$ cat src/rtl/scratch_mem_arbiter.sv
// scratch_mem_arbiter: shares one single-port scratch memory between a histogram (H) and a CDF (C) requester.
// Latency: grant and memory command in the same cycle as the request; read data returns exactly RD_LAT cycles later.
// Backpressure: a requester that is not granted holds its request; a locked H owner blocks C until lock_h drops.
//
// Ports:
//   clock, reset            rising-edge clock, synchronous active-high reset
//   req_h/lock_h/we_h       H request, hold-grant for read-modify-write, write strobe
//   addr_h/wdata_h          H address and write data
//   req_c/addr_c            C read-only request and address
//   gnt_h/gnt_c             access accepted this cycle (never both)
//   rvalid_h/rvalid_c/rdata read return, rdata qualified by the owner's rvalid (0 otherwise)
//   mem_*                   single-port scratch memory with fixed RD_LAT read latency
//   clear_start/clear_busy/clear_done   only when SCRATCH_ARB_CLEAR_EN is defined:
//                           sweeps zeros through every address, one write per cycle
//
// Optional feature macro: SCRATCH_ARB_CLEAR_EN (undefined by default; memory clear engine absent).
module scratch_mem_arbiter #(
    parameter int DATA_W = 16,
    parameter int ADDR_W = 8,
    parameter int RD_LAT = 3
) (
    input  logic              clock,
    input  logic              reset,
    input  logic              req_h,
    input  logic              lock_h,
    input  logic              we_h,
    input  logic [ADDR_W-1:0] addr_h,
    input  logic [DATA_W-1:0] wdata_h,
    input  logic              req_c,
    input  logic [ADDR_W-1:0] addr_c,
    output logic              gnt_h,
    output logic              gnt_c,
    output logic              rvalid_h,
    output logic              rvalid_c,
    output logic [DATA_W-1:0] rdata,
    output logic              mem_en,
    output logic              mem_we,
    output logic [ADDR_W-1:0] mem_addr,
    output logic [DATA_W-1:0] mem_wdata,
`ifdef SCRATCH_ARB_CLEAR_EN
    input  logic              clear_start,
    output logic              clear_busy,
    output logic              clear_done,
`endif
    input  logic [DATA_W-1:0] mem_rdata
);

`ifdef SCRATCH_ARB_CLEAR_EN
    typedef enum logic [1:0] {IDLE, OWN_H, OWN_C, CLEAR} state_t;
`else
    typedef enum logic [1:0] {IDLE, OWN_H, OWN_C} state_t;
`endif

    state_t            state;
    logic              prio_c;      // 1: C wins the next contested cycle
    logic [ADDR_W-1:0] last_addr;   // memory bus holds its last value when idle
    logic [DATA_W-1:0] last_wdata;
    logic [RD_LAT-1:0] sr_vld;      // in-flight read tracker, one stage per cycle of latency
    logic [RD_LAT-1:0] sr_own;      // owner of each in-flight read: 1 = C, 0 = H

    logic              arb_h;
    logic              arb_c;
    logic              hold_h;
    logic              rd_push;
    logic              clr_wr;
    logic [ADDR_W-1:0] clr_addr;

`ifdef SCRATCH_ARB_CLEAR_EN
    logic              clr_pend;    // clear requested while H held the lock
    logic              clr_done_q;
    logic [ADDR_W-1:0] clr_cnt;
    logic              clr_go;

    assign clr_wr     = (state == CLEAR) && !reset;
    assign clr_addr   = clr_cnt;
    // A clear never preempts a locked H sequence; it waits for the lock to drop.
    assign clr_go     = (clear_start || clr_pend) && !hold_h;
    assign clear_busy = clr_wr;
    assign clear_done = clr_done_q && !reset;
`else
    assign clr_wr     = 1'b0;
    assign clr_addr   = '0;
`endif

    // Plain round-robin between the two requesters.
    always_comb begin
        if (req_h && req_c) begin
            arb_h = !prio_c;
            arb_c = prio_c;
        end else begin
            arb_h = req_h;
            arb_c = req_c;
        end
    end

    // Grants: a locked H owner takes every cycle it asks for and shuts C out;
    // on the cycle the lock is seen low, ordinary round-robin already applies.
    always_comb begin
        gnt_h = 1'b0;
        gnt_c = 1'b0;
        if (!reset && !clr_wr) begin
            if (state == OWN_H && lock_h) begin
                gnt_h = req_h;
            end else begin
                gnt_h = arb_h;
                gnt_c = arb_c;
            end
        end
    end

    // H keeps (or takes) ownership for the next cycle.
    assign hold_h  = lock_h && (state == OWN_H || gnt_h);
    assign rd_push = (gnt_h && !we_h) || gnt_c;

    // Memory command. C is read-only, so its cycles leave wdata at its last value.
    always_comb begin
        mem_en    = gnt_h || gnt_c || clr_wr;
        mem_we    = (gnt_h && we_h) || clr_wr;
        mem_addr  = last_addr;
        mem_wdata = last_wdata;
        if (reset) begin
            mem_addr  = '0;
            mem_wdata = '0;
        end else if (clr_wr) begin
            mem_addr  = clr_addr;
            mem_wdata = '0;
        end else if (gnt_h) begin
            mem_addr  = addr_h;
            mem_wdata = wdata_h;
        end else if (gnt_c) begin
            mem_addr  = addr_c;
        end
    end

    // Read return: the oldest stage lines up with the memory's fixed latency.
    assign rvalid_h = !reset && sr_vld[RD_LAT-1] && !sr_own[RD_LAT-1];
    assign rvalid_c = !reset && sr_vld[RD_LAT-1] && sr_own[RD_LAT-1];
    assign rdata    = (rvalid_h || rvalid_c) ? mem_rdata : '0;

    always_ff @(posedge clock) begin
        if (reset) begin
            sr_vld <= '0;
            sr_own <= '0;
        end else begin
            sr_vld[0] <= rd_push;
            sr_own[0] <= gnt_c;
            for (int i = 1; i < RD_LAT; i++) begin
                sr_vld[i] <= sr_vld[i-1];
                sr_own[i] <= sr_own[i-1];
            end
        end
    end

    // Ownership FSM, round-robin pointer and idle bus hold registers.
    always_ff @(posedge clock) begin
        if (reset) begin
            state      <= IDLE;
            prio_c     <= 1'b0;
            last_addr  <= '0;
            last_wdata <= '0;
`ifdef SCRATCH_ARB_CLEAR_EN
            clr_pend   <= 1'b0;
            clr_cnt    <= '0;
            clr_done_q <= 1'b0;
`endif
        end else begin
            if (gnt_h) begin
                prio_c <= 1'b1;
            end else if (gnt_c) begin
                prio_c <= 1'b0;
            end

            if (mem_en) begin
                last_addr  <= mem_addr;
                last_wdata <= mem_wdata;
            end

            if (hold_h) begin
                state <= OWN_H;
            end else if (gnt_c || (state == OWN_C && req_c)) begin
                state <= OWN_C;
            end else begin
                state <= IDLE;
            end

`ifdef SCRATCH_ARB_CLEAR_EN
            // The clear engine overrides the ownership decision above.
            clr_done_q <= 1'b0;
            if (state == CLEAR) begin
                clr_cnt <= clr_cnt + 1'b1;
                if (&clr_cnt) begin
                    state      <= IDLE;
                    clr_done_q <= 1'b1;
                end else begin
                    state <= CLEAR;
                end
            end else if (clr_go) begin
                state    <= CLEAR;
                clr_pend <= 1'b0;
                clr_cnt  <= '0;
            end else if (clear_start) begin
                clr_pend <= 1'b1;
            end
`endif
        end
    end

endmodule

$ cat config.mk
export PLATFORM = asap7
export DESIGN_NAME = scratch_mem_arbiter
export DESIGN_NICKNAME = d
export VERILOG_FILES = /design/src/rtl/scratch_mem_arbiter.sv
export SDC_FILE = /design/constraint.sdc
export NUM_CORES = 1
export LEC_CHECK = 0
export ABC_CLOCK_PERIOD_IN_PS = 320
export BUFFER_PORTS_ARGS = -buffer_cell BUFx2_ASAP7_75t_R
export CAP_MARGIN = 20
export CORE_AREA = 1 1 8.1 8.3
export CORNER = BC
export DETAILED_ROUTE_END_ITERATION = 7
export DIE_AREA = 0 0 9.1 9.3
export PLACE_DENSITY = 0.83
export SYNTH_ARGS = -nofsm -noshare
export SYNTH_HDL_FRONTEND = slang
export SYNTH_SLANG_ARGS = --single-unit
$ cat constraint.sdc
# times in ps, capacitances in fF
create_clock -name clock -period 320 [get_ports clock]
set_input_delay 64 -clock clock [delete_from_list [all_inputs] [get_ports clock]]
set_output_delay 64 -clock clock [all_outputs]
set_load 2 [all_outputs]
==> results.yml, run 1 <==
status:
  status: "finished clean"
floorplanning:
  start_util_pct: 50.0
  dieHeight_microns: 9.30
  core-area_sq_um: 49.7
  die_width_microns: 9.10
  die_area_sq_um: 84.6
  num_rows: 26
  io_pins: 100
timing:
  max_slew.worst_pin.slew_ps: 89.6
  postLayoutSetupSlackWorst_ps: 20.8
  max-slew-margin-rel_pct: 72.0
  rsz0062_at_grt: "no"
  tns_ps: 0
  finalHoldViolCount: 0
  slew_viol_final: 0
  max_freq_ghz: 3.34
  period_needed_ps: 299
  min_period_over_period_pct: 93.5
  fin_worst_skew_ps: 3.15
  setup_viol_count_final: 0
flow_run:
  cap_viol_max_count: 0
route:
  m4_length_microns: 94
  vias: 2074
  drc: 0
  wl_m2_microns: 183
  drt-initial-drc-count: 61
  wl_per_cell_microns: 1.63
  dr.pass1.iters: 4
  wl_m3_microns: 223
  wirelength_microns: 544
  viasPerCell: 6.23
  detail-route-antenna-nets: 0
yosys:
  netlist_area_sq_um: 24.8
  syn_nets: 241
  synth.avg_cell_area_sq_um: 0.133
  synth_cells: 187
  yosysWarnings: 1
  synth-seq-cells: 33
  synth_seq_area_share_pct: 38.8
  ys_types: 20
power_and_ir_drop:
  p_leak_nw: 19.4
  cellPowerDensity_nw_per_um2: 11600
  irDropWorstVdd_mv: 2.59
clocking:
  max-clock-path-buffers: 2
  clk_latency_ps: 37
  cts_tree: "built"
  cts_num_sinks: 33
  cts_root_buffer: "BUFx2"
  path_clk_slew_ps: 23
  ctsResizeCount: 0
  postCtsSetupRepairBufs: 0
  cts_buffers: 5
  cts_hold_buffers: 0
  htreeDepth: 2
critical_path:
  critPathLaunchType: "flip-flop"
  path_max_fanout: 10
  crit_required_ps: 256
  cp-end-kind: "output port"
  critPathArrivalTime_ps: 235
  criticalPathCategory: "flip-flop to output port"
global_route:
  use_m4_pct: 6.49
  grt_max_degree: 52
  grtUsageTotal_pct: 8.07
  overflow: 0
  grt_pass1_wl_microns: 860
  gr-max-usage-layer: "M2"
  use_m3_pct: 13.7
  grtUsagem2_pct: 15.5
  grt_pass1_vias: 1994
layout:
  fin_nets: 335
  n_antenna_cell: 0
  drive_gt1_share_pct: 68.7
  syn_to_final_growth_pct: 33.3
  fill_cells: 300
worst_hold_path:
  hold_path.class: "flip-flop to flip-flop"
placed_design:
  port_buffers: 99
  dp_hpwl_microns: 423
  place_ws_ps: 29.9
  place_congestion: 0.522
-- cells in the final DEF, fill, tap and decap left out, drive strengths merged --
master and instances:
OR3 2, INV 18, AO21 3, BUF 109, AND2 19, DFFHQN 33
NAND2 2, OA21 42, OA211 17, OAI21 17, AO221 8, NOR2 9
AND3 2
-- state kept, by name, indices dropped and copies added (netlist names) --
name	count
prio_c	1
state	2
sr_vld	3
last_wdata	16
last_addr	8
sr_own	3
-- metrics by stage --
stage / std cells / instance area, sq um / total power [mW] / hold slack [ps] / util [%]
2_1_floorplan: 187 / 24.8 / 0.259 / 32.8 / -
3_3_place_gp: 326 / 32.4 / 0.291 / 33.0 / 65.2
3_5_place_dp: 326 / 32.4 / 0.292 / 33.0 / 65.2
4_1_cts: 333 / 33.1 / 0.384 / 32.9 / 66.6
5_1_grt: 333 / 33.1 / 0.394 / 34.4 / 66.6
6_report: 333 / 33.1 / 0.382 / 33.0 / 66.6
-- area by class of cell --
cell class | instances | area (sq um) | share of cell area, %
well taps | 52 | 1.52 | 4.59
flip-flops and latches | 33 | 9.62 | 29.1
multi-input cells | 121 | 12.8 | 38.8
clock buffers | 6 | 0.598 | 1.81
inverters | 17 | 0.802 | 2.43
clock inverters | 1 | 0.0729 | 0.220
repair buffers | 103 | 7.63 | 23.1
-- Yosys cell counts, drive strengths merged --
library cell | instances | share of area, %
DFFHQN | 33 | 39
OA21 | 42 | 17
OR3 | 2 | 0.71
NAND2 | 2 | 0.71
OA211 | 17 | 8.0
AND2 | 19 | 6.7
AND3 | 2 | 1.2
NOR2 | 9 | 3.4
BUF | 16 | 6.3
OAI21 | 17 | 8.0
AO21 | 3 | 1.1
AO221 | 8 | 4.7
INV | 17 | 3.2
-- worst paths after layout --
kind	start	depth (start not counted)	slack, ps	to
max	prio_c$_SDFFE_PP0P_	6	21	mem_addr[7]
min	sr_vld[1]$_SDFF_PP0_	1	33	sr_vld[2]$_SDFF_PP0_
max reg2reg	prio_c$_SDFFE_PP0P_	5	132	last_addr[4]$_SDFFE_PP0P_
min reg2reg	sr_vld[1]$_SDFF_PP0_	1	33	sr_vld[2]$_SDFF_PP0_
-- kinds of logic after synthesis --
family	count (synthesis)	synth area share (%)
AOI/OAI and AO/OA	87	39.0
and+or+nand+nor	34	12.7
DFF	33	38.8
buffers and inverters	33	9.52
-- critical path, stage by stage, from the launching register on --
cell and delay, ps:
DFFHQNx1 41, AND2x2 18, OR3x1 43, OA21x2 28
AO221x1 24, OA211x2 26, BUFx2 16
-- power breakdown --
| group | switching [mW] | internal (mW) |
|---|---|---|
| clock network | 0.0525 | 0.0438 |
| registers | 0.00611 | 0.171 |
| logic | 0.0479 | 0.0607 |
| total | 0.106 | 0.276 |
-- routing by layer --
| metal | share of wire, % | vias up |
|---|---|---|
| M2 | 34 | 1026 |
| M4 | 17 | 54 |
| M3 | 41 | 156 |
| M6 | 0 | 0 |
| M7 | 0 | - |
| M5 | 7.9 | 0 |
| M1 | - | 838 |
Power figures use the tool's default switching activity.
==> inputs of run 2 (changes only) <==
Settings changed: ABC_AREA from default to 1, CORE_AREA 1 1 8.1 8.3 to 1 1 8.5 8.7, DIE_AREA 0 0 9.1 9.3 to 0 0 9.5 9.7, PLACE_DENSITY 0.83 to 0.82.
==> results.yml, run 2 <==
status:
  status: "finished clean"
placed_design:
  port_buffers: 99
  dp_hpwl_microns: 440
  place_ws_ps: 32.5
  place_congestion: 0.524
timing:
  finalHoldViolCount: 0
  rsz0062_at_grt: "no"
  min_period_over_period_pct: 91.5
  tns_ps: 0
  postLayoutSetupSlackWorst_ps: 27.2
  slew_viol_final: 0
  fin_worst_skew_ps: 2.98
  max_slew.worst_pin.slew_ps: 109
  max-slew-margin-rel_pct: 66.1
  period_needed_ps: 293
  setup_viol_count_final: 0
  max_freq_ghz: 3.41
  holdWs_ps: 31.0
critical_path:
  startpoint: "reset"
  r2r_cells: 6
  crit-reg2reg-launch: "state[1]$_SDFF_PP0_"
  crit_required_ps: 256
  critPathArrivalTime_ps: 229
  criticalPathCategory: "primary input to output port"
  r2r-end: "last_addr[6]$_SDFFE_PP0P_"
  critPathLaunchType: "primary input"
  cp-end-kind: "output port"
  crit_end: "mem_wdata[0]"
  path_max_fanout: 33
  r2r_slack_ps: 144
layout:
  fill_cells: 343
  regMostFlops: "last_wdata"
  largest_reg_flops: 16
  utilization_pct: 65.2
  layout_common_cells: "105 x BUFx2, 39 x NOR2x1, 34 x AO21x1"
  reg.largest.list: "last_wdata x16, last_addr x8"
  ff_latch_area_sq_um: 9.62
  drive_gt1_share_pct: 36.9
  fin_nets: 389
  n_antenna_cell: 0
  final_common_cell: "BUFx2"
  multiInputGateArea_sq_um: 15.6
  syn_to_final_growth_pct: 30.6
yosys:
  yosysTopAreaCellShare_pct: 34.2
  synthArstFlopShare_pct: 0
  yosysWarnings: 1
  syn_nets: 292
  synth-seq-cells: 33
  ys_top_cells_by_area: "DFFHQNx1 34%, NOR2x1 12%, AO21x1 11%, OAI21x1 7.9%, AOI21x1 6.6%"
  ys_types: 19
  yosys_most_used_dff: "DFFHQNx1"
  yosysMostFrequentCell: "NOR2x1"
  synth_common_cells: "39 x NOR2x1, 34 x AO21x1, 33 x DFFHQNx1, 31 x INVx1, 19 x OAI21x1"
  synth_seq_area_share_pct: 34.2
  netlist_area_sq_um: 28.1
  synth_cells: 238
  yosys.area.top_type: "DFFHQNx1"
  synth.avg_cell_area_sq_um: 0.118
worst_hold_path:
  hold_path.class: "primary input to flip-flop"
floorplanning:
  io_pins: 100
  num_rows: 28
  die_width_microns: 9.50
  core-area_sq_um: 56.3
  start_util_pct: 49.9
  die_area_sq_um: 92.2
  dieHeight_microns: 9.70
clocking:
  clk_latency_ps: 37
  cts_num_sinks: 33
  postCtsSetupRepairBufs: 0
  path_clk_slew_ps: 23
  cts_buffers: 5
  cts_tree: "built"
  cts_hold_buffers: 0
  cts_root_buffer: "BUFx2"
  htreeDepth: 2
  ctsResizeCount: 0
  max-clock-path-buffers: 2
route:
  viasPerCell: 5.71
  dr.pass1.iters: 2
  vias: 2240
  wirelength_microns: 541
  drc: 0
  drt-initial-drc-count: 27
  wl_per_cell_microns: 1.38
  detail-route-antenna-nets: 0
power_and_ir_drop:
  p_leak_nw: 21.2
  switching_share_pct: 31.9
  report.power.total_uw: 370
  cellPowerDensity_nw_per_um2: 10100
  seqPwrFrac_pct: 47.8
  irDropWorstVdd_mv: 2.12
  clkPwrFrac_pct: 23.5
  p_int_uw: 252
  combinationalPowerShare_pct: 28.7
  switching_power_uw: 118
global_route:
  grt_max_degree: 34
  grtUsageTotal_pct: 7.45
  grt_pass1_vias: 2172
  grt_pass1_wl_microns: 904
  overflow: 0
flow_run:
  cap_viol_max_count: 0
## run 2: cell types whose count changed after synthesis, sizes merged, moves of 12 or more
cell	previous run	this run
OA21	42	0
NOR2	9	41
AO21	3	34
OA211	17	0
AND3	2	18
AOI21	0	16
INV	17	33
AND2	19	4
NAND2	2	14
## run 2: area by class of cell
class / count / share of cell area [%]
sequential: 33 / 26.2
tap: 56 / 4.44
multi-input combinational: 157 / 42.6
clock inverter: 1 / 0.198
inverter: 33 / 4.01
clock buffer: 7 / 1.51
timing repair buffer: 105 / 21.1
## run 2: through the flow
stage,instances,area (sq um)
6_report,392,36.7
5_1_grt,392,36.7
4_1_cts,392,36.7
3_5_place_dp,384,36.1
3_3_place_gp,384,36.1
2_1_floorplan,238,28.1
## run 2: worst max-delay path, cell delays in order
cell     delay, ps
BUFx2           23
INVx2           13
AND2x2          19
OAI21x1          8
BUFx3           36
NOR2x1          19
AO21x1          19
BUFx2           16
## run 2: kinds of logic (layout without fill, tap and decap cells)
kind of cell,Yosys count,after routing,synth area share (%)
buffers and inverters,48,146,10.2
AOI/OAI and AO/OA,69,69,25.1
and+or+nand+nor,88,88,30.5
DFF,33,33,34.2
## run 2: how the worst min path moves through the flow
stage | depth (start not counted) | slack [ps] | endpoint | from
6_report | 2 | 31 | sr_vld[0]$_SDFF_PP0_ | we_h
3_5_place_dp | 1 | 34 | sr_own[1]$_SDFF_PP0_ | sr_own[0]$_SDFF_PP0_
3_3_place_gp | 1 | 33 | sr_own[1]$_SDFF_PP0_ | sr_own[0]$_SDFF_PP0_
5_1_grt | 2 | 28 | sr_vld[0]$_SDFF_PP0_ | we_h
4_1_cts | 2 | 30 | sr_vld[0]$_SDFF_PP0_ | we_h
2_1_floorplan | 1 | 33 | sr_own[1]$_SDFF_PP0_ | sr_own[0]$_SDFF_PP0_
## run 2: power groups by stage
stage	clock, mW	sequential, mW	combinational, mW
floorplan	0	0.182	0.0766
global placement	0	0.182	0.106
detailed placement	0	0.183	0.106
CTS	0.0882	0.177	0.107
global route	0.0928	0.177	0.111
finish	0.0869	0.177	0.106
## run 2: per-layer routing
layer	vias up	routed length [microns]	GRT usage (%)
M1	956	-	-
M2	1120	196	15.5
M3	122	223	12.6
M4	42	82	4.86
M5	0	40	4.09
M6	0	0	0
M7	-	0	0
==> inputs of run 3 (changes only) <==
Settings changed: RECOVER_POWER from default to 100.
==> results.yml, run 3 (synthesis results as in run 2) <==
layout:
  layout_common_cells: "107 x BUFx2, 39 x NOR2x1, 34 x AO21x1"
  drive_gt1_share_pct: 36.3
  syn_to_final_growth_pct: 30.2
  n_antenna_cell: 0
  regMostFlops: "last_wdata"
  fin_cells: 392
  fin_area_sq_um: 36.6
  fin_nets: 389
  final_common_cell: "BUFx2"
  reg.largest.list: "last_wdata x16, last_addr x8"
  fill_cells: 345
  largest_reg_flops: 16
timing:
  max-slew-margin-rel_pct: 68.2
  min_period_over_period_pct: 93.9
  max_slew.worst_pin.slew_ps: 102
  max_freq_ghz: 3.33
  setup_viol_count_final: 0
  postLayoutSetupSlackWorst_ps: 19.6
  rsz0062_at_grt: "no"
  slew_viol_final: 0
  tns_ps: 0
  fin_worst_skew_ps: 2.90
  period_needed_ps: 300
  finalHoldViolCount: 0
flow_run:
  cap_viol_max_count: 0
global_route:
  overflow: 0
  grt_max_degree: 34
  grt_pass1_vias: 2172
  grt_pass1_wl_microns: 904
  grtUsageTotal_pct: 7.45
critical_path:
  crit_required_ps: 256
  r2r_cells: 6
  criticalPathCategory: "primary input to output port"
  crit-reg2reg-launch: "state[1]$_SDFF_PP0_"
  r2r_slack_ps: 130
  critPathLaunchType: "primary input"
  path_max_fanout: 27
  crit_end: "mem_addr[7]"
  r2r-end: "last_addr[6]$_SDFFE_PP0P_"
  startpoint: "reset"
  cp-end-kind: "output port"
  critPathArrivalTime_ps: 236
floorplanning:
  io_pins: 100
  dieHeight_microns: 9.70
  die_width_microns: 9.50
  start_util_pct: 49.9
  num_rows: 28
  core-area_sq_um: 56.3
  die_area_sq_um: 92.2
clocking:
  cts_hold_buffers: 0
  clk_latency_ps: 37
  cts_num_sinks: 33
  max-clock-path-buffers: 2
  cts_buffers: 5
  path_clk_slew_ps: 23
  cts_tree: "built"
  cts_root_buffer: "BUFx2"
  htreeDepth: 2
  ctsResizeCount: 0
  postCtsSetupRepairBufs: 0
placed_design:
  dp_hpwl_microns: 440
  place_congestion: 0.524
  port_buffers: 99
  place_ws_ps: 32.5
  numPlacedInstances: 384
  placed_area_sq_um: 36.1
route:
  m4_length_microns: 83
  detail-route-antenna-nets: 0
  drt-initial-drc-count: 29
  wl_m2_microns: 195
  drc: 0
  dr.pass1.iters: 2
  vias: 2232
  viasPerCell: 5.69
  wl_m3_microns: 222
  wl_per_cell_microns: 1.38
  wirelength_microns: 541
worst_hold_path:
  hold_path.class: "primary input to flip-flop"
power_and_ir_drop:
  irDropWorstVdd_mv: 2.10
  report.power.total_uw: 369
  p_leak_nw: 21.0
  cellPowerDensity_nw_per_um2: 10100
status:
  status: "finished clean"
run 3: cell types whose count changed in the layout (fill, tap and decap cells not counted):
cell / change
NAND2x1: +1
INVx1: +1
BUFx3: -2
NAND2x2: -1
INVx2: -1
BUFx2: +2
run 3: how the worst min path moves through the flow:
stage | startpoint | depth (start not counted) | to | slack [ps]
floorplan | sr_own[0]$_SDFF_PP0_ | 1 | sr_own[1]$_SDFF_PP0_ | 33
global placement | sr_own[0]$_SDFF_PP0_ | 1 | sr_own[1]$_SDFF_PP0_ | 33
detailed placement | sr_own[0]$_SDFF_PP0_ | 1 | sr_own[1]$_SDFF_PP0_ | 34
CTS | we_h | 2 | sr_vld[0]$_SDFF_PP0_ | 30
global route | we_h | 2 | sr_vld[0]$_SDFF_PP0_ | 28
finish | we_h | 2 | sr_vld[0]$_SDFF_PP0_ | 31
run 3: routing by layer:
layer	track usage, %	vias to the layer above	share of wire (%)
M3	12.6	126	41
M7	0	-	0
M4	4.86	42	15
M6	0	0	0
M1	-	956	-
M5	4.09	0	7.4
M2	15.5	1108	36
run 3: stage by stage:
| stage | utilization [%] | hold WS, ps |
|---|---|---|
| 2_1_floorplan | - | 32.8 |
| 3_3_place_gp | 64.1 | 33.2 |
| 3_5_place_dp | 64.1 | 33.5 |
| 4_1_cts | 65.2 | 30.3 |
| 5_1_grt | 65.0 | 28.5 |
| 6_report | 65.0 | 31.0 |
run 3: layout make-up:
cell class / instances / area, sq um / share of cell area [%]
Timing Repair Buffer: 105 / 7.71 / 21.1
Multi-Input combinational cell: 157 / 15.6 / 42.5
Tap cell: 56 / 1.63 / 4.46
Inverter: 33 / 1.46 / 3.98
Sequential cell: 33 / 9.62 / 26.3
Clock buffer: 7 / 0.554 / 1.51
Clock inverter: 1 / 0.0729 / 0.199
run 3: critical path, stage by stage:
cell	delay, ps
BUFx2	22
INVx2	15
AND2x2	17
OAI21x1	10
BUFx2	44
OAI21x1	25
AOI21x1	10
BUFx2	20
run 3: where the power goes:
group / switching [mW] / internal [mW] / leakage, nW / total [mW]
Clock: 0.0528 / 0.0341 / 0.397 / 0.0869
Combinational: 0.0584 / 0.0473 / 15.2 / 0.106
Sequential: 0.00633 / 0.170 / 5.34 / 0.177
Total: 0.118 / 0.252 / 21.0 / 0.369
